**src/rtl/period_meter_pkg.sv**
```systemverilog
// Shared constants and state encoding for period_meter and related timing blocks.
package period_meter_pkg;

  // Oscillator frequency shared with the clock prescaler.
  localparam int unsigned F_OSC_DEFAULT = 25175000;

  typedef logic [0:0] state_t;

  localparam state_t ARMED   = 1'b0;
  localparam state_t MEASURE = 1'b1;

endpackage

```
**src/rtl/period_meter_sync_edge_detect.sv**
```systemverilog
// Two-flop synchronizer for an asynchronous input, plus a delayed copy of the
// synchronized level so that single-cycle rise/fall strobes can be formed.
module period_meter_sync_edge_detect (
  input  logic clkin,
  input  logic rst,
  input  logic din,
  output logic level,
  output logic rise,
  output logic fall
);

  logic s1, s2, s3;

  always_ff @(posedge clkin or posedge rst) begin
    if (rst) begin
      s1 <= 1'b0;
      s2 <= 1'b0;
      s3 <= 1'b0;
    end else begin
      s1 <= din;
      s2 <= s1;
      s3 <= s2;
    end
  end

  assign level = s2;
  assign rise  = s2 & ~s3;
  assign fall  = ~s2 & s3;

endmodule

```
**src/rtl/period_meter.sv**
```systemverilog
// Measures period and high time of a slow asynchronous input in clkin cycles,
// flagging a sticky timeout when no rising edge arrives within TIMEOUT_CYCLES.
module period_meter
  import period_meter_pkg::*;
#(
  parameter int unsigned F_OSC          = F_OSC_DEFAULT,
  parameter int unsigned TIMEOUT_CYCLES = F_OSC
) (
  input  logic        clkin,
  input  logic        rst,
  input  logic        sigin,
  output logic [31:0] period,
  output logic [31:0] high_time,
  output logic        valid,
  output logic        timeout
);

  localparam logic [31:0] TMO = 32'(TIMEOUT_CYCLES);

  logic        level, rise, fall;
  logic        unused_level;
  logic [31:0] cnt, cnt_d;
  logic [31:0] hi_shadow;
  logic        fall_seen;
  state_t      state;

  period_meter_sync_edge_detect u_sync (
    .clkin (clkin),
    .rst   (rst),
    .din   (sigin),
    .level (level),
    .rise  (rise),
    .fall  (fall)
  );

  assign unused_level = level;

  // Saturates so a stuck input cannot wrap back into a plausible period.
  always_comb begin
    cnt_d = cnt;
    if (rise) begin
      cnt_d = 32'd1;
    end else if (cnt < TMO) begin
      cnt_d = cnt + 32'd1;
    end
  end

  always_ff @(posedge clkin or posedge rst) begin
    if (rst) begin
      state     <= ARMED;
      cnt       <= 32'd0;
      hi_shadow <= 32'd0;
      fall_seen <= 1'b0;
      period    <= 32'd0;
      high_time <= 32'd0;
      valid     <= 1'b0;
      timeout   <= 1'b0;
    end else begin
      cnt   <= cnt_d;
      valid <= 1'b0;
      case (state)
        ARMED: begin
          if (rise) begin
            fall_seen <= 1'b0;
            state     <= MEASURE;
          end
        end
        MEASURE: begin
          if (rise) begin
            // A rise on the timeout cycle still completes the measurement.
            period    <= cnt;
            high_time <= fall_seen ? hi_shadow : cnt;
            valid     <= 1'b1;
            timeout   <= 1'b0;
            fall_seen <= 1'b0;
          end else begin
            if (fall && !fall_seen) begin
              hi_shadow <= cnt;
              fall_seen <= 1'b1;
            end
            if (cnt == TMO) begin
              state     <= ARMED;
              timeout   <= 1'b1;
              period    <= 32'd0;
              high_time <= 32'd0;
            end
          end
        end
        default: state <= ARMED;
      endcase
    end
  end

endmodule
```
**config.mk**
```make
export PLATFORM = ihp-sg13g2
export DESIGN_NAME = period_meter
export DESIGN_NICKNAME = d
export VERILOG_FILES = /design/src/rtl/period_meter_pkg.sv /design/src/rtl/period_meter_sync_edge_detect.sv /design/src/rtl/period_meter.sv
export SDC_FILE = /design/constraint.sdc
export NUM_CORES = 1
export LEC_CHECK = 0
export CAP_MARGIN = 20
export CORE_UTILIZATION = 45
export DETAILED_ROUTE_END_ITERATION = 8
export DONT_BUFFER_PORTS = 1
export SETUP_SLACK_MARGIN = 0.5
export SLEW_MARGIN = 20
export SYNTH_ARGS = -nofsm -noshare
export SYNTH_HDL_FRONTEND = slang
export SYNTH_SLANG_ARGS = --single-unit
```
**constraint.sdc**
```tcl
create_clock -name clkin -period 3.6 [get_ports clkin]
set_clock_uncertainty 0.1 [all_clocks]
set_input_delay 0.72 -clock clkin [delete_from_list [all_inputs] [get_ports clkin]]
set_output_delay 0.72 -clock clkin [all_outputs]
set_load 0.01 [all_outputs]
```
**ihp-sg13g2_excerpts/config.mk**
```make
# Some lines of ihp-sg13g2/config.mk
# The design's config.mk overrides what is set with ?=.
export DONT_USE_CELLS += \
sg13g2_lgcp_1 \
sg13g2_sighold \
sg13g2_slgcp_1 \
sg13g2_dfrbp_2
export IO_PLACER_V ?= Metal2
export IO_PLACER_H ?= Metal3
export MIN_ROUTING_LAYER    ?= Metal2
export MAX_ROUTING_LAYER    ?= Metal5
```
**ihp-sg13g2_excerpts/tech.lef**
```lef
# Some lines of ihp-sg13g2/lef/sg13g2_tech.lef
LAYER Metal1
  TYPE ROUTING ;
  DIRECTION HORIZONTAL ;
  PITCH 0.42 ;
  WIDTH 0.16 ;
END Metal1
LAYER Metal2
  TYPE ROUTING ;
  DIRECTION VERTICAL ;
  PITCH 0.48 ;
  WIDTH 0.20 ;
END Metal2
LAYER Metal3
  TYPE ROUTING ;
  DIRECTION HORIZONTAL ;
  PITCH 0.42 ;
  WIDTH 0.20 ;
END Metal3
LAYER Metal4
  TYPE ROUTING ;
  DIRECTION VERTICAL ;
  PITCH 0.48 ;
  WIDTH 0.20 ;
END Metal4
LAYER Metal5
  TYPE ROUTING ;
  DIRECTION HORIZONTAL ;
  PITCH 0.42 ;
  WIDTH 0.20 ;
END Metal5
# Some lines of ihp-sg13g2/lef/sg13g2_stdcell.lef
SITE CoreSite
  CLASS CORE ;
  SIZE 0.48 BY 3.78 ;
END CoreSite
```
**ihp-sg13g2_excerpts/setRC.tcl**
```tcl
# Some lines of ihp-sg13g2/setRC.tcl
# kohm/um and pF/um, for estimates until the routed wires are extracted.
set_layer_rc -layer Metal2 -resistance 2.53519E-03 -capacitance 1.69121E-04
set_layer_rc -layer Metal3 -resistance 1.54329E-03 -capacitance 1.82832E-04
set_layer_rc -layer Metal4 -resistance 6.31424E-04 -capacitance 1.66454E-04
set_layer_rc -layer Metal5 -resistance 6.84051E-04 -capacitance 8.57431E-05
set_wire_rc -signal -resistance 2.07259E-03 -capacitance 1.73072E-04
set_wire_rc -clock -resistance 2.48603E-03 -capacitance 1.44812E-04
```
**ihp-sg13g2_excerpts/cells.lib**
```liberty
/* Excerpt of the cell library that the flow read, with its values unchanged. It holds, for a
   selection of cell families, the type with the most total area after synthesis (run 1). It also
   covers part of the worst setup path after layout (run 1). Delay tables are given for some arcs of
   that path, cut to the rows and columns near its slews and loads. Of an arc's conditions, only
   those that set its delay on the path are kept. The other tables are samples, cut to their first
   index points. Other cells, attributes and tables are omitted. */
/* ihp-sg13g2/lib/sg13g2_stdcell_typ_1p20V_25C.lib */
library (sg13g2_stdcell_typ_1p20V_25C) {
  delay_model : table_lookup;
  capacitive_load_unit (1,pf);
  leakage_power_unit : "1pW";
  time_unit : "1ns";
  voltage_unit : "1V";
  nom_temperature : 25;
  nom_voltage : 1.2;
  operating_conditions (sg13g2_stdcell_typ_1p20V_25C) {
    process : 1;
    temperature : 25;
    voltage : 1.2;
  }
  lu_table_template (TIMING_DELAY_7x7ds1) {
    variable_1 : input_net_transition;
    variable_2 : total_output_net_capacitance;
  }
  power_lut_template (passive_POWER_7x1ds1) {
    variable_1 : input_transition_time;
  }
  cell (sg13g2_a21oi_1) {
    area : 9.072;
    cell_leakage_power : 114.477;
    pin (Y) {
      direction : "output";
      function : "!((A1*A2)+B1)";
    }
    pin (A1) {
      direction : "input";
      capacitance : 0.00301392;
      rise_capacitance : 0.00298592;
      fall_capacitance : 0.00304192;
    }
    pin (A2) {
      direction : "input";
      capacitance : 0.00304949;
      rise_capacitance : 0.00309582;
      fall_capacitance : 0.00300316;
    }
    pin (B1) {
      direction : "input";
      capacitance : 0.00287829;
      rise_capacitance : 0.0029488;
      fall_capacitance : 0.00280779;
    }
  }
  cell (sg13g2_a22oi_1) {
    area : 10.8486;
    pin (Y) {
      direction : "output";
      function : "!((A1*A2)+(B1*B2))";
      timing () {
        related_pin : "B1";
        timing_sense : negative_unate;
        timing_type : combinational;
        when : "(A1 * !A2)";
        cell_rise (TIMING_DELAY_7x7ds1) {
          index_1 ("0.0186, 0.0966, 0.174, 0.3294");
          index_2 ("0.001, 0.0234, 0.039");
          values ( \
            "0.0570122, 0.189285, 0.279486", \
            "0.0875936, 0.225227, 0.315707", \
            "0.108453, 0.259634, 0.350844", \
            "0.1374, 0.321113, 0.41991" \
          );
        }
      }
    }
    pin (A1) {
      direction : "input";
      capacitance : 0.00310361;
      rise_capacitance : 0.00308057;
      fall_capacitance : 0.00312665;
    }
    pin (A2) {
      direction : "input";
      capacitance : 0.00309569;
      rise_capacitance : 0.00314706;
      fall_capacitance : 0.00304433;
    }
    pin (B1) {
      direction : "input";
      capacitance : 0.00303787;
      rise_capacitance : 0.00317505;
      fall_capacitance : 0.0029007;
    }
    pin (B2) {
      direction : "input";
      capacitance : 0.00301539;
      rise_capacitance : 0.00307879;
      fall_capacitance : 0.002952;
    }
  }
  cell (sg13g2_buf_1) {
    area : 7.2576;
    pin (X) {
      direction : "output";
      function : "A";
      timing () {
        related_pin : "A";
        timing_sense : positive_unate;
        timing_type : combinational;
        cell_fall (TIMING_DELAY_7x7ds1) {
          index_1 ("0.0186, 0.0966, 0.174, 0.3294");
          index_2 ("0.0234, 0.039, 0.0648");
          values ( \
            "0.107891, 0.142774, 0.200168", \
            "0.142136, 0.177085, 0.234525", \
            "0.163464, 0.198522, 0.256115", \
            "0.194589, 0.229552, 0.287209" \
          );
        }
      }
    }
    pin (A) {
      direction : "input";
      capacitance : 0.00226339;
      rise_capacitance : 0.00229273;
      fall_capacitance : 0.00223405;
    }
  }
  cell (sg13g2_dfrbpq_1) {
    area : 48.9888;
    cell_leakage_power : 510.516;
    pin (Q) {
      direction : "output";
      function : "IQ";
      timing () {
        related_pin : "CLK";
        timing_sense : non_unate;
        timing_type : rising_edge;
        cell_fall (TIMING_DELAY_7x7ds1) {
          index_1 ("0.0186, 0.0966");
          index_2 ("0.0234, 0.039");
          values ( \
            "0.209118, 0.243731", \
            "0.246853, 0.281603" \
          );
        }
      }
    }
    pin (CLK) {
      direction : "input";
      capacitance : 0.00276968;
      rise_capacitance : 0.00296935;
      fall_capacitance : 0.00253673;
      internal_power () {
        rise_power (passive_POWER_7x1ds1) {
          index_1 ("0.0186, 0.0966, 0.174");
          values ( \
            "0.0110468, 0.0106605, 0.0106869" \
          );
        }
      }
    }
    pin (D) {
      direction : "input";
      capacitance : 0.00141962;
      rise_capacitance : 0.00140953;
      fall_capacitance : 0.00142972;
    }
    pin (RESET_B) {
      direction : "input";
      capacitance : 0.00508666;
      rise_capacitance : 0.00509659;
      fall_capacitance : 0.00507838;
    }
    ff (IQ,IQN) {
      clear : "RESET_B'";
      clocked_on : "CLK";
      next_state : "D";
    }
  }
  cell (sg13g2_inv_1) {
    area : 5.4432;
    pin (Y) {
      direction : "output";
      function : "!(A)";
      timing () {
        related_pin : "A";
        timing_sense : negative_unate;
        timing_type : combinational;
        cell_fall (TIMING_DELAY_7x7ds1) {
          index_1 ("0.0186, 0.0966, 0.174");
          index_2 ("0.001, 0.0234");
          values ( \
            "0.0198838, 0.0721482", \
            "0.0396842, 0.11785", \
            "0.0504068, 0.151895" \
          );
        }
      }
    }
    pin (A) {
      direction : "input";
      capacitance : 0.00286745;
      rise_capacitance : 0.0029192;
      fall_capacitance : 0.00281571;
    }
  }
  cell (sg13g2_mux2_1) {
    area : 18.144;
    cell_leakage_power : 246.339;
    pin (X) {
      direction : "output";
      function : "(!S*A0)+(S*A1)";
    }
    pin (A0) {
      direction : "input";
      capacitance : 0.00278055;
      rise_capacitance : 0.00282301;
      fall_capacitance : 0.00273808;
    }
    pin (A1) {
      direction : "input";
      capacitance : 0.00288461;
      rise_capacitance : 0.0029269;
      fall_capacitance : 0.00284232;
    }
    pin (S) {
      direction : "input";
      capacitance : 0.00505031;
      rise_capacitance : 0.00509659;
      fall_capacitance : 0.00500403;
    }
  }
  cell (sg13g2_nand3_1) {
    area : 9.072;
    pin (Y) {
      direction : "output";
      function : "!(A*B*C)";
      timing () {
        related_pin : "C";
        timing_sense : negative_unate;
        timing_type : combinational;
        cell_fall (TIMING_DELAY_7x7ds1) {
          index_1 ("0.0966, 0.174, 0.3294");
          index_2 ("0.001, 0.0234, 0.039");
          values ( \
            "0.0828929, 0.223763, 0.317191", \
            "0.099889, 0.250183, 0.344842", \
            "0.123249, 0.295429, 0.395541" \
          );
        }
      }
    }
    pin (A) {
      direction : "input";
      capacitance : 0.00287977;
      rise_capacitance : 0.00291574;
      fall_capacitance : 0.0028438;
    }
    pin (B) {
      direction : "input";
      capacitance : 0.00300949;
      rise_capacitance : 0.00311491;
      fall_capacitance : 0.00290407;
    }
    pin (C) {
      direction : "input";
      capacitance : 0.00297917;
      rise_capacitance : 0.00310025;
      fall_capacitance : 0.00285809;
    }
  }
  cell (sg13g2_nor4_1) {
    area : 10.8864;
    pin (Y) {
      direction : "output";
      function : "!(A+B+C+D)";
      timing () {
        related_pin : "B";
        timing_sense : negative_unate;
        timing_type : combinational;
        cell_rise (TIMING_DELAY_7x7ds1) {
          index_1 ("0.0186, 0.0966, 0.174, 0.3294");
          index_2 ("0.001, 0.0234, 0.039");
          values ( \
            "0.110973, 0.377816, 0.561058", \
            "0.136035, 0.404107, 0.587948", \
            "0.152795, 0.425111, 0.609337", \
            "0.176436, 0.465207, 0.650311" \
          );
        }
      }
    }
    pin (A) {
      direction : "input";
      capacitance : 0.00298675;
      rise_capacitance : 0.0029524;
      fall_capacitance : 0.00302109;
    }
    pin (B) {
      direction : "input";
      capacitance : 0.003003;
      rise_capacitance : 0.00299387;
      fall_capacitance : 0.00301212;
    }
    pin (C) {
      direction : "input";
      capacitance : 0.00297233;
      rise_capacitance : 0.00298617;
      fall_capacitance : 0.00295848;
    }
    pin (D) {
      direction : "input";
      capacitance : 0.00283259;
      rise_capacitance : 0.00292446;
      fall_capacitance : 0.00274073;
    }
  }
  cell (sg13g2_o21ai_1) {
    area : 9.072;
    pin (Y) {
      direction : "output";
      function : "!((A1+A2)*B1)";
      timing () {
        related_pin : "A2";
        timing_sense : negative_unate;
        timing_type : combinational;
        cell_fall (TIMING_DELAY_7x7ds1) {
          index_1 ("0.3294, 0.6408");
          index_2 ("0.001, 0.0234, 0.039, 0.0648");
          values ( \
            "0.0903018, 0.244209, 0.320506, 0.435625", \
            "0.105905, 0.314431, 0.408094, 0.540585" \
          );
        }
      }
    }
    pin (A1) {
      direction : "input";
      capacitance : 0.00337155;
      rise_capacitance : 0.00346418;
      fall_capacitance : 0.00327892;
    }
    pin (A2) {
      direction : "input";
      capacitance : 0.0033406;
      rise_capacitance : 0.00352754;
      fall_capacitance : 0.00315366;
    }
    pin (B1) {
      direction : "input";
      capacitance : 0.00320963;
      rise_capacitance : 0.00329962;
      fall_capacitance : 0.00311964;
    }
  }
}
```
Use of the excerpt's cells after synthesis (run 1)
{ "synth_cells_by_type": {"columns": ["cell_type", "count", "area_um2"], "rows": [
  ["dfrbpq_1", 135, 6613.5],
  ["mux2_1", 34, 616.9],
  ["a21oi_1", 55, 499.0],
  ["o21ai_1", 54, 489.9],
  ["a22oi_1", 32, 347.2],
  ["buf_1", 34, 246.8],
  ["inv_1", 42, 228.6],
  ["nand3_1", 11, 99.8],
  ["nor4_1", 4, 43.5],
  ["other types (23)", 172, 1776.3],
  ["total", 573, 10961.4]
]} }

Cell delays on the worst setup path of the routed design (run 1)
Loads are pin plus wire capacitance. Wire resistance can move a delay away from a plain table lookup.
{ "layout_path_start": {"kind": "reg-to-reg", "launch_clk_at_ns": 0.3641} }
{ "layout_path_arcs": {"columns": ["cell_type", "pins", "edge_in_out", "wire_delay_in_ns", "in_slew_ns", "load_cap_pF", "cell_delay_ns"], "rows": [
  ["dfrbpq_1", "CLK->Q", "rise->fall", 0.0000, 0.0248, 0.0376, 0.2433],
  ["nor4_1", "B->Y", "fall->rise", 0.0005, 0.1202, 0.0041, 0.1781],
  ["nand3_1", "C->Y", "rise->fall", 0.0000, 0.1383, 0.0121, 0.1644],
  ["nor4_1", "B->Y", "fall->rise", 0.0002, 0.1308, 0.0178, 0.3458],
  ["o21ai_1", "A2->Y", "rise->fall", 0.0001, 0.3577, 0.0366, 0.3160],
  ["buf_1", "A->X", "fall->fall", 0.0007, 0.2542, 0.0287, 0.1911],
  ["buf_1", "A->X", "fall->fall", 0.0003, 0.0970, 0.0414, 0.1820],
  ["buf_1", "A->X", "fall->fall", 0.0013, 0.1334, 0.0336, 0.1749],
  ["a22oi_1", "B1->Y", "fall->rise", 0.0006, 0.1103, 0.0053, 0.1184],
  ["inv_1", "A->Y", "rise->fall", 0.0000, 0.0945, 0.0023, 0.0435]
]} }
{ "layout_capture": {"arrival_time_ns": 2.3255, "t_required_ns": 3.7424, "slack_ns": 1.4169} }

==> results of run 1 <==
==> worst max path at each step <==
stage                           end  slack, ns  cells past startpoint    start
after floorplan              cnt[0]       1.39                      1      rst
after global placement    period[9]       1.64                      9  cnt[14]
after detailed placement  period[8]       1.55                      9  cnt[18]
after CTS                 period[9]       1.46                      9  cnt[18]
after global routing      period[9]       1.18                      9  cnt[18]
final                     period[9]       1.42                      9  cnt[18]
==> power by group through the flow <==
stage	logic, mW	registers (mW)	clock network [mW]
after floorplan	0.144	2.14	0
after global placement	0.154	2.16	0
after detailed placement	0.157	2.16	0
after CTS	0.159	2.14	1.87
after global routing	0.177	2.15	1.95
final	0.156	2.14	1.85
==> metal layers <==
layer   track usage  up-vias  routed length, µm
Metal5            0        -                  0
Metal4     0.000367        0                414
Metal3        0.113       68               8500
Metal2        0.183     1998              10100
Metal1            -     2203                  -
==> per-stage QoR <==
stage	area [µm²]	util	std cells	total power, mW	hold slack (ns)
after CTS	12400	0.526	640	4.17	0.0998
after global routing	12400	0.526	640	4.27	0.110
after floorplan	11000	-	573	2.29	0.0836
after global placement	10800	0.461	584	2.31	0.0884
after detailed placement	10800	0.461	584	2.32	0.0870
final	12400	0.526	640	4.15	0.0969
==> cells by family after synthesis <==
kind of cell,Yosys count,synth area share
AND/OR/NAND/NOR,155,0.131
AO/OA/AOI/OAI,145,0.127
flip-flops,135,0.603
buffers and inverters,102,0.0795
multiplexers,35,0.0581
XOR/XNOR,1,0.00132
==> state kept, by name, indices dropped and copies added, names as in the netlist <==
signal        flops
cnt              32
fall_seen         1
hi_shadow        32
high_time        32
period           32
state             1
timeout           1
u_sync.level      1
u_sync.s1         1
u_sync.s3         1
valid             1
==> area by class of cell <==
type | count | area share
clock buffers | 49 | 0.122
clock inverters | 7 | 0.00308
inverters | 42 | 0.0186
multi-input cells | 336 | 0.281
flip-flops and latches | 135 | 0.534
repair buffers | 71 | 0.0416
==> cell usage in the layout, fill, tap and decap left out, types with 2 or more instances in the layout <==
| cell | instances |
|---|---|
| nor2b_1 | 33 |
| and3_1 | 2 |
| a21o_1 | 2 |
| nor3_1 | 4 |
| and4_2 | 2 |
| nand3b_1 | 5 |
| and2_1 | 9 |
| o21ai_1 | 54 |
| inv_1 | 48 |
| nor2_1 | 13 |
| nand2_1 | 44 |
| a21oi_1 | 55 |
| and4_1 | 2 |
| mux2_1 | 34 |
| or3_1 | 11 |
| nand3_1 | 11 |
| buf_1 | 71 |
| nor4_1 | 4 |
| a21oi_2 | 2 |
| nand4_1 | 11 |
| a22oi_1 | 32 |
| buf_16 | 16 |
| buf_8 | 33 |
| dfrbpq_1 | 135 |
==> critical path: stages (launching register included) <==
cell	delay, ns
dfrbpq_1	0.24
nor4_1	0.18
nand3_1	0.16
nor4_1	0.35
o21ai_1	0.32
buf_1	0.19
buf_1	0.18
buf_1	0.17
a22oi_1	0.12
inv_1	0.04
==> flow_summary.toml, run 1 <==
[drt]
drt_iter0_markers = 206
drt-vias-per-instance = 6.67
firstDrtPassIters = 4
drt_wl_total_mm = 19.1
drtAntennaViolNets = 0
drc = 0
num_vias = 4269
routedWlPerCell_um = 29.8

[yosys]
syn-num-nets = 576
ys.warnings.count = 1
synthCells = 573
yosys-top-cells-count = "dfrbpq_1, a21oi_1, o21ai_1"
yosysMostFrequentCell = "dfrbpq_1"
synthTopCellsByArea = "dfrbpq_1, mux2_1, a21oi_1"
yosysSeqAreaShare = 0.603
ys_ff_latch = 135
synthesis.area_mm2 = 0.0110
synth.avg_cell_area_um2 = 19.1
yosys.area.top_type = "dfrbpq_1"
synth_top_cell_area_share = 0.603
synth-main-ff-cell = "dfrbpq_1"
synth_cell_types = 32

[min_path]
holdPathStages = 0
min_from = "u_sync.s1"
worst_hold_path_type = "reg2reg"
hold_end = "u_sync.level"

[clock_network]
post_cts_resized = 0
clkSinkCount = 135
htreeDepth = 5
cts_made_buffers = 49
cts_tree = "done"
post-cts-setup-buffers = 0
cts_root_buf = "buf_8"
cts_hold_buf = 0
insertion_delay_ns = 0.36
path_clk_slew_ns = 0.02
cts_buffer_depth = 3

[sta]
tns_ns = 0
setup-violations-final = 0
slew_viol_final = 0
fmax_mhz = 458
relSlewSlack = 0.844
rsz0062_at_grt = "no"
finalCriticalPeriod_ns = 2.18
final_hold_viol_count = 0
tightest_slew_ns = 0.392
worst_slack_ns = 1.42
drv_fanout = 1
fin_crit_sh = 0.606

[die]
die-area_mm2 = 0.0365
tap_cells = 0
placeableCoreArea_mm2 = 0.0235
dieHeight_um = 191
initial_core_util = 0.466
row_count = 40
die_w_um = 191
io_pins = 69

[power_and_ir_drop]
seq_power_share = 0.516
vdd_drop_max_v = 0.00330
switching_share = 0.161
netSwitchingPower_mw = 0.668
internal-power_mw = 3.48
power_density_mw_per_mm2 = 335
p_leak_nw = 779
power_frac_comb = 0.038
p_clk_frac = 0.446

[grt]
grt_max_degree = 17
grt_pass1_wl_mm = 30.8
antenna_found_initial = 0
track_usage = 0.0723
grt_pass1_vias = 4510
grt.overflow.total = 0

[placement]
hpwlAfterDp_mm = 13.9
gp_congestion = 0.477
place_ws_ns = 1.55
io_buffers = 0

[critical_path]
crit_type = "reg2reg"
reg2regPathDepth = 9
worstPathArrival_ns = 2.33
endpoint_kind = "flop"
required_ns = 3.74
crit_fanout = 8
start_kind = "flop"
r2r-end = "period[9]"
crit-reg2reg-launch = "cnt[18]"
reg2reg_slack_ns = 1.42

[status]
status = "complete, but fails checks"
violations = "max-fanout violations"

[layout]
area_delta_synth_final_pct = 12.9
multiInputGateArea_mm2 = 0.00348
drive_above_1_share = 0.0906
diodes = 0
seqCellArea_mm2 = 0.00661
final_nets = 638
final.fill_count = 1258

[job]
cap_violations = 0
Note: power is estimated with default switching activity, not from simulation.
==> run 2, diff against run 1 <==
==> constraint.sdc (replaced) <==
create_clock -name clkin -period 1.93 [get_ports clkin]
set_clock_uncertainty 0.1 [all_clocks]
set_input_delay 0.386 -clock clkin [delete_from_list [all_inputs] [get_ports clkin]]
set_output_delay 0.386 -clock clkin [all_outputs]
set_load 0.01 [all_outputs]
==> run 2 against run 1 <==
The flow still finishes with violations (max-fanout violations). Via count grew 4.2%. Clock power increased by 88%. Die area is the same. Non-clock buffer count increased by 49. Design area up 6.5%. First-iteration DRC count rose by 0.49%. Critical path depth shrank 1. Utilization is 3.4 points higher.
==> flow_summary.toml, run 2 (same netlist as run 1, synthesis figures left out) <==
[layout]
final_cell_mix = "dfrbpq_1, buf_1, o21ai_1, a21oi_1, inv_1"
diodes = 0
area_delta_synth_final_pct = 20.3
drive_above_1_share = 0.192
final_nets = 687
final_cell_area_mm2 = 0.0132
final.fill_count = 1213
final_common_cell = "dfrbpq_1"

[status]
violations = "max-fanout violations"
status = "complete, but fails checks"

[clock_network]
htreeDepth = 5
clkSinkCount = 135
cts_made_buffers = 49
cts_buffer_depth = 3
cts_tree = "done"
cts_root_buf = "buf_8"
path_clk_slew_ns = 0.03
insertion_delay_ns = 0.38

[sta]
drv_fanout = 1
fin_crit_sh = 0.764
worst_slack_ns = 0.455
relSlewSlack = 0.895
setup-violations-final = 0
slew_viol_final = 0
final_hold_viol_count = 0
finalCriticalPeriod_ns = 1.48
rsz0062_at_grt = "yes"
tightest_slew_ns = 0.262
tns_ns = 0
holdWs_ns = 0.0725
fmax_mhz = 678

[power_and_ir_drop]
netSwitchingPower_mw = 1.26
switching_share = 0.162
p_leak_nw = 743
vdd_drop_max_v = 0.00767
internal-power_mw = 6.53
power_density_mw_per_mm2 = 591
p_clk_frac = 0.445
seq_power_share = 0.513
power_frac_comb = 0.042
p_total_mw = 7.79

[critical_path]
crit-reg2reg-launch = "cnt[23]"
worstPathArrival_ns = 1.62
endpoint_kind = "flop"
required_ns = 2.08
reg2reg_slack_ns = 0.45
crit_type = "reg2reg"
start_kind = "flop"
crit_fanout = 8
r2r-end = "period[21]"
reg2regPathDepth = 8

[die]
row_count = 40
tap_cells = 0
die_w_um = 191
dieHeight_um = 191
initial_core_util = 0.466
io_pins = 69
die-area_mm2 = 0.0365
placeableCoreArea_mm2 = 0.0235

[grt]
track_usage = 0.0738
grt_pass1_vias = 4589
grt.overflow.total = 0
grt_pass1_wl_mm = 30.9
antenna_found_initial = 0
grt_max_degree = 17

[drt]
num_vias = 4447
drc = 0
firstDrtPassIters = 4
routedWlPerCell_um = 28.9
drt_wl_total_mm = 19.9
drt_iter0_markers = 207
drt-vias-per-instance = 6.45
drtAntennaViolNets = 0

[placement]
place_area_mm2 = 0.0109
place_ws_ns = 0.244
io_buffers = 0
hpwlAfterDp_mm = 14.0
gp_congestion = 0.479

[min_path]
worst_hold_path_type = "in2async"

[job]
cap_violations = 0
run 2: cell types whose count changed in the layout (fill, tap and decap cells not counted), moves of 10 or more:
cell	change
buf_8	+10
nand2_2	+14
buf_1	+20
nand2_1	-14
dfrbpq_1	-19
dfrbpq_2	+19
run 2: repair_timing:
action,CTS,global route
endpoints found under the setup margin,103,105
setup buffers,28,10
gates resized for setup,48,44
hold buffers,1,0
pin swaps,15,31
endpoints found under the hold margin,1,0
run 2: through the flow:
step	utilization	instances
4_1_cts	0.547	679
2_1_floorplan	-	573
3_3_place_gp	0.464	594
6_report	0.561	689
5_1_grt	0.561	689
3_5_place_dp	0.464	594
run 2: metal layers:
metal	global-route usage	routed length [µm]	vias to the layer above	part of all wire
Metal1	-	-	2313	-
Metal2	0.187	10900	2097	0.55
Metal3	0.116	8780	37	0.44
Metal4	0	156	0	0.0078
Metal5	0	0	-	0
run 2: critical path, cell delays in order, from the launching register on:
cell	delay (ns)
dfrbpq_2	0.24
and4_1	0.18
nand4_1	0.14
nor4_2	0.17
o21ai_1	0.15
buf_4	0.15
buf_8	0.09
a22oi_1	0.08
inv_1	0.06
run 2: cell type report:
class                   instances  area [µm²]  area share
flip-flops and latches        135        6650       0.504
inverters                      42         234      0.0177
repair buffers                120        1160      0.0876
clock buffers                  49        1500       0.114
multi-input cells             336        3610       0.274
clock inverters                 7        38.1     0.00289
run 2: how the worst max path moves through the flow:
stage                  from    endpoint
floorplan            cnt[0]     cnt[23]
global placement     cnt[8]     cnt[19]
detailed placement   cnt[0]     cnt[16]
CTS                 cnt[14]     cnt[16]
global route        cnt[23]     timeout
finish              cnt[23]  period[21]
run 2: power by group through the flow:
| stage | sequential (mW) | combinational [mW] | clock, mW |
|---|---|---|---|
| finish | 4.00 | 0.331 | 3.47 |
| global route | 4.01 | 0.363 | 3.64 |
| CTS | 4.00 | 0.308 | 3.49 |
| detailed placement | 4.02 | 0.295 | 0 |
| global placement | 4.02 | 0.287 | 0 |
| floorplan | 4.00 | 0.269 | 0 |
==> run 3, diff against run 2 <==
--- a/config.mk
+++ b/config.mk
@@ -5,10 +5,12 @@
 export SDC_FILE = /design/constraint.sdc
 export NUM_CORES = 1
 export LEC_CHECK = 0
+export ABC_AREA = 1
 export CAP_MARGIN = 20
 export CORE_UTILIZATION = 45
 export DETAILED_ROUTE_END_ITERATION = 8
 export DONT_BUFFER_PORTS = 1
+export PLACE_DENSITY = 0.65
 export SETUP_SLACK_MARGIN = 0.5
 export SLEW_MARGIN = 20
 export SYNTH_ARGS = -nofsm -noshare
==> constraint.sdc (replaced) <==
create_clock -name clkin -period 1.2 [get_ports clkin]
set_clock_uncertainty 0.1 [all_clocks]
set_input_delay 0.24 -clock clkin [delete_from_list [all_inputs] [get_ports clkin]]
set_output_delay 0.24 -clock clkin [all_outputs]
set_load 0.01 [all_outputs]
==> run 3 against run 2 <==
The flow finishes with violations (max-fanout violations, negative setup slack). Sequential power rose by 62%. Area after synthesis is 2.6% lower. Critical path depth grew 9. Clock power rose by 62%. Sequential cell count unchanged. Maximum frequency down 20%. Largest power group unchanged.
==> flow_summary.toml, run 3 <==
[status]
status = "complete, but fails checks"
violations = "max-fanout violations, negative setup slack"

[layout]
final.fill_count = 1040
final_cell_mix = "o21ai_1, buf_1, nand2_1, inv_1, dfrbpq_2"
diodes = 0
final_nets = 856
seqCellArea_mm2 = 0.00674
multiInputGateArea_mm2 = 0.00350
drive_above_1_share = 0.301
final_common_cell = "o21ai_1"
final_cell_area_mm2 = 0.0151
area_delta_synth_final_pct = 41.5

[grt]
grt.overflow.total = 0
grt_pass1_wl_mm = 35.0
track_usage = 0.0846
antenna_found_initial = 0
grt_pass1_vias = 5210
grt_max_degree = 17

[sta]
setup-violations-final = 98
rsz0062_at_grt = "yes"
slew_viol_final = 0
tightest_slew_ns = 0.230
drv_fanout = 1
relSlewSlack = 0.908
fmax_mhz = 544
fin_crit_sh = 1.53
finalCriticalPeriod_ns = 1.84
worst_slack_ns = -0.639
final_hold_viol_count = 0

[yosys]
ys_ff_latch = 135
synthesis.area_mm2 = 0.0107
yosys-top-cells-count = "o21ai_1, dfrbpq_1, nand2_1"
synthTopCellsByArea = "dfrbpq_1, o21ai_1, nand2_1"
ys.warnings.count = 1
synth_cell_types = 19
synth-main-ff-cell = "dfrbpq_1"
synth.avg_cell_area_um2 = 16.6
synthCells = 644
yosysSeqAreaShare = 0.619
syn-num-nets = 647
synth_top_cell_area_share = 0.619
yosys.area.top_type = "dfrbpq_1"
yosysMostFrequentCell = "o21ai_1"

[placement]
place_ws_ns = -0.689
io_buffers = 0
hpwlAfterDp_mm = 15.1
place_area_mm2 = 0.0120
gp_congestion = 0.482

[die]
io_pins = 69
tap_cells = 0
placeableCoreArea_mm2 = 0.0232
die-area_mm2 = 0.0357
initial_core_util = 0.460
dieHeight_um = 189
row_count = 40
die_w_um = 189

[critical_path]
required_ns = 1.33
crit_start = "cnt[2]"
crit_fanout = 3
crit_type = "reg2reg"
reg2regPathDepth = 17
worstSetupEndpoint = "cnt[16]"
crit_path_frequent_cell = "buf_2"
slowest_delay_ns = 0.19
crit-reg2reg-launch = "cnt[2]"
reg2reg_slack_ns = -0.64
start_kind = "flop"
worst_path_max_delay_cell = "dfrbpq_1"
endpoint_kind = "flop"
worstPathArrival_ns = 1.97
path_cells = "nand3_1 -> nor3_2 -> nand4_1 -> nor3_2 -> nand4_1 -> buf_2 -> buf_1 -> buf_2 -> buf_2 -> buf_2 -> buf_1 -> buf_2 -> nor2_2 -> inv_2 -> nand2_2 -> nand3_1 -> o21ai_1"
r2r-end = "cnt[16]"

[power_and_ir_drop]
p_clk_frac = 0.437
vdd_drop_max_v = 0.00942
seq_power_share = 0.502
p_total_mw = 12.9
p_leak_nw = 657
power_frac_comb = 0.061
power_density_mw_per_mm2 = 852
switching_share = 0.169
internal-power_mw = 10.7
netSwitchingPower_mw = 2.18

[min_path]
worst_hold_path_type = "in2async"

[clock_network]
path_clk_slew_ns = 0.03
clkSinkCount = 135
insertion_delay_ns = 0.37
htreeDepth = 5
cts_buffer_depth = 3
cts_root_buf = "buf_8"
cts_tree = "done"
cts_made_buffers = 49

[drt]
routedWlPerCell_um = 26.3
drt_iter0_markers = 281
num_vias = 5085
drt-vias-per-instance = 5.93
drc = 0
drtAntennaViolNets = 0
firstDrtPassIters = 4
drt_wl_total_mm = 22.5

[job]
cap_violations = 0
run 3: cell count changes after synthesis, moves of 7 or more:
cell,previous run,this run
nor2b_1,33,2
mux2_1,34,0
and2_1,9,0
nand2_1,44,127
or3_1,11,0
buf_2,14,1
inv_1,42,81
o21ai_1,54,146
buf_8,7,0
nor2_1,13,22
nand3_1,11,55
a21oi_1,55,9
a22oi_1,32,5
run 3: per-stage QoR:
step | setup TNS (ns) | cells | utilization | hold slack, ns
after floorplan | -14.75 | 644 | - | 0.0836
after global placement | -28.89 | 755 | 0.514 | 0.101
after detailed placement | -33.76 | 758 | 0.515 | 0.103
after CTS | -36.20 | 844 | 0.628 | 0.00565
after global routing | -47.84 | 858 | 0.651 | 0.000190
final | -36.24 | 858 | 0.651 | 0.00951
run 3: worst min path at each step:
stage / depth (start not counted) / to / from
detailed placement: 0 / u_sync.level / u_sync.s1
floorplan: 0 / u_sync.level / u_sync.s1
CTS: 2 / cnt[14] / rst
global placement: 0 / u_sync.level / u_sync.s1
global route: 2 / cnt[14] / rst
finish: 2 / high_time[7] / rst
run 3: timing repair:
item	CTS	global route
hold buffers	3	0
setup buffers	27	14
resized for setup	158	49
pin swaps	14	12
endpoints found under the setup margin	198	252
endpoints found under the hold margin	7	0
run 3: kinds of logic (layout without fill, tap and decap cells):
kind of cell / count (synthesis) / in the layout / synth area share
AO/OA/AOI/OAI: 163 / 163 / 0.140
buffers and inverters: 120 / 334 / 0.0693
flip-flops: 135 / 135 / 0.619
AND/OR/NAND/NOR: 226 / 226 / 0.171
run 3: power groups by stage:
| stage | Combinational (mW) | Clock [mW] | Sequential [mW] |
|---|---|---|---|
| after floorplan | 0.426 | 0 | 6.45 |
| after global placement | 0.542 | 0 | 6.48 |
| after detailed placement | 0.566 | 0 | 6.48 |
| after CTS | 0.700 | 5.65 | 6.47 |
| after global routing | 0.848 | 5.89 | 6.48 |
| final | 0.784 | 5.62 | 6.47 |
run 3: metal layers:
metal	wire, µm	vias to the layer above	GRT usage
Metal1	-	2647	-
Metal2	12600	2344	0.219
Metal3	9430	92	0.129
Metal4	465	2	0.000500
Metal5	8	-	0
run 3: cell type report:
type	count	area share
clock buffer	49	0.0995
inverter	81	0.0330
timing repair buffer	197	0.188
clock inverter	7	0.00252
multi-input combinational	389	0.231
sequential	135	0.446
run 3: critical path: cells and delay by family (launching register included):
kind / cells / cell delay [ns]
and+or+nand+nor: 8 / 0.79
buffers and inverters: 8 / 0.58
DFF: 1 / 0.19
AOI/OAI and AO/OA: 1 / 0.06
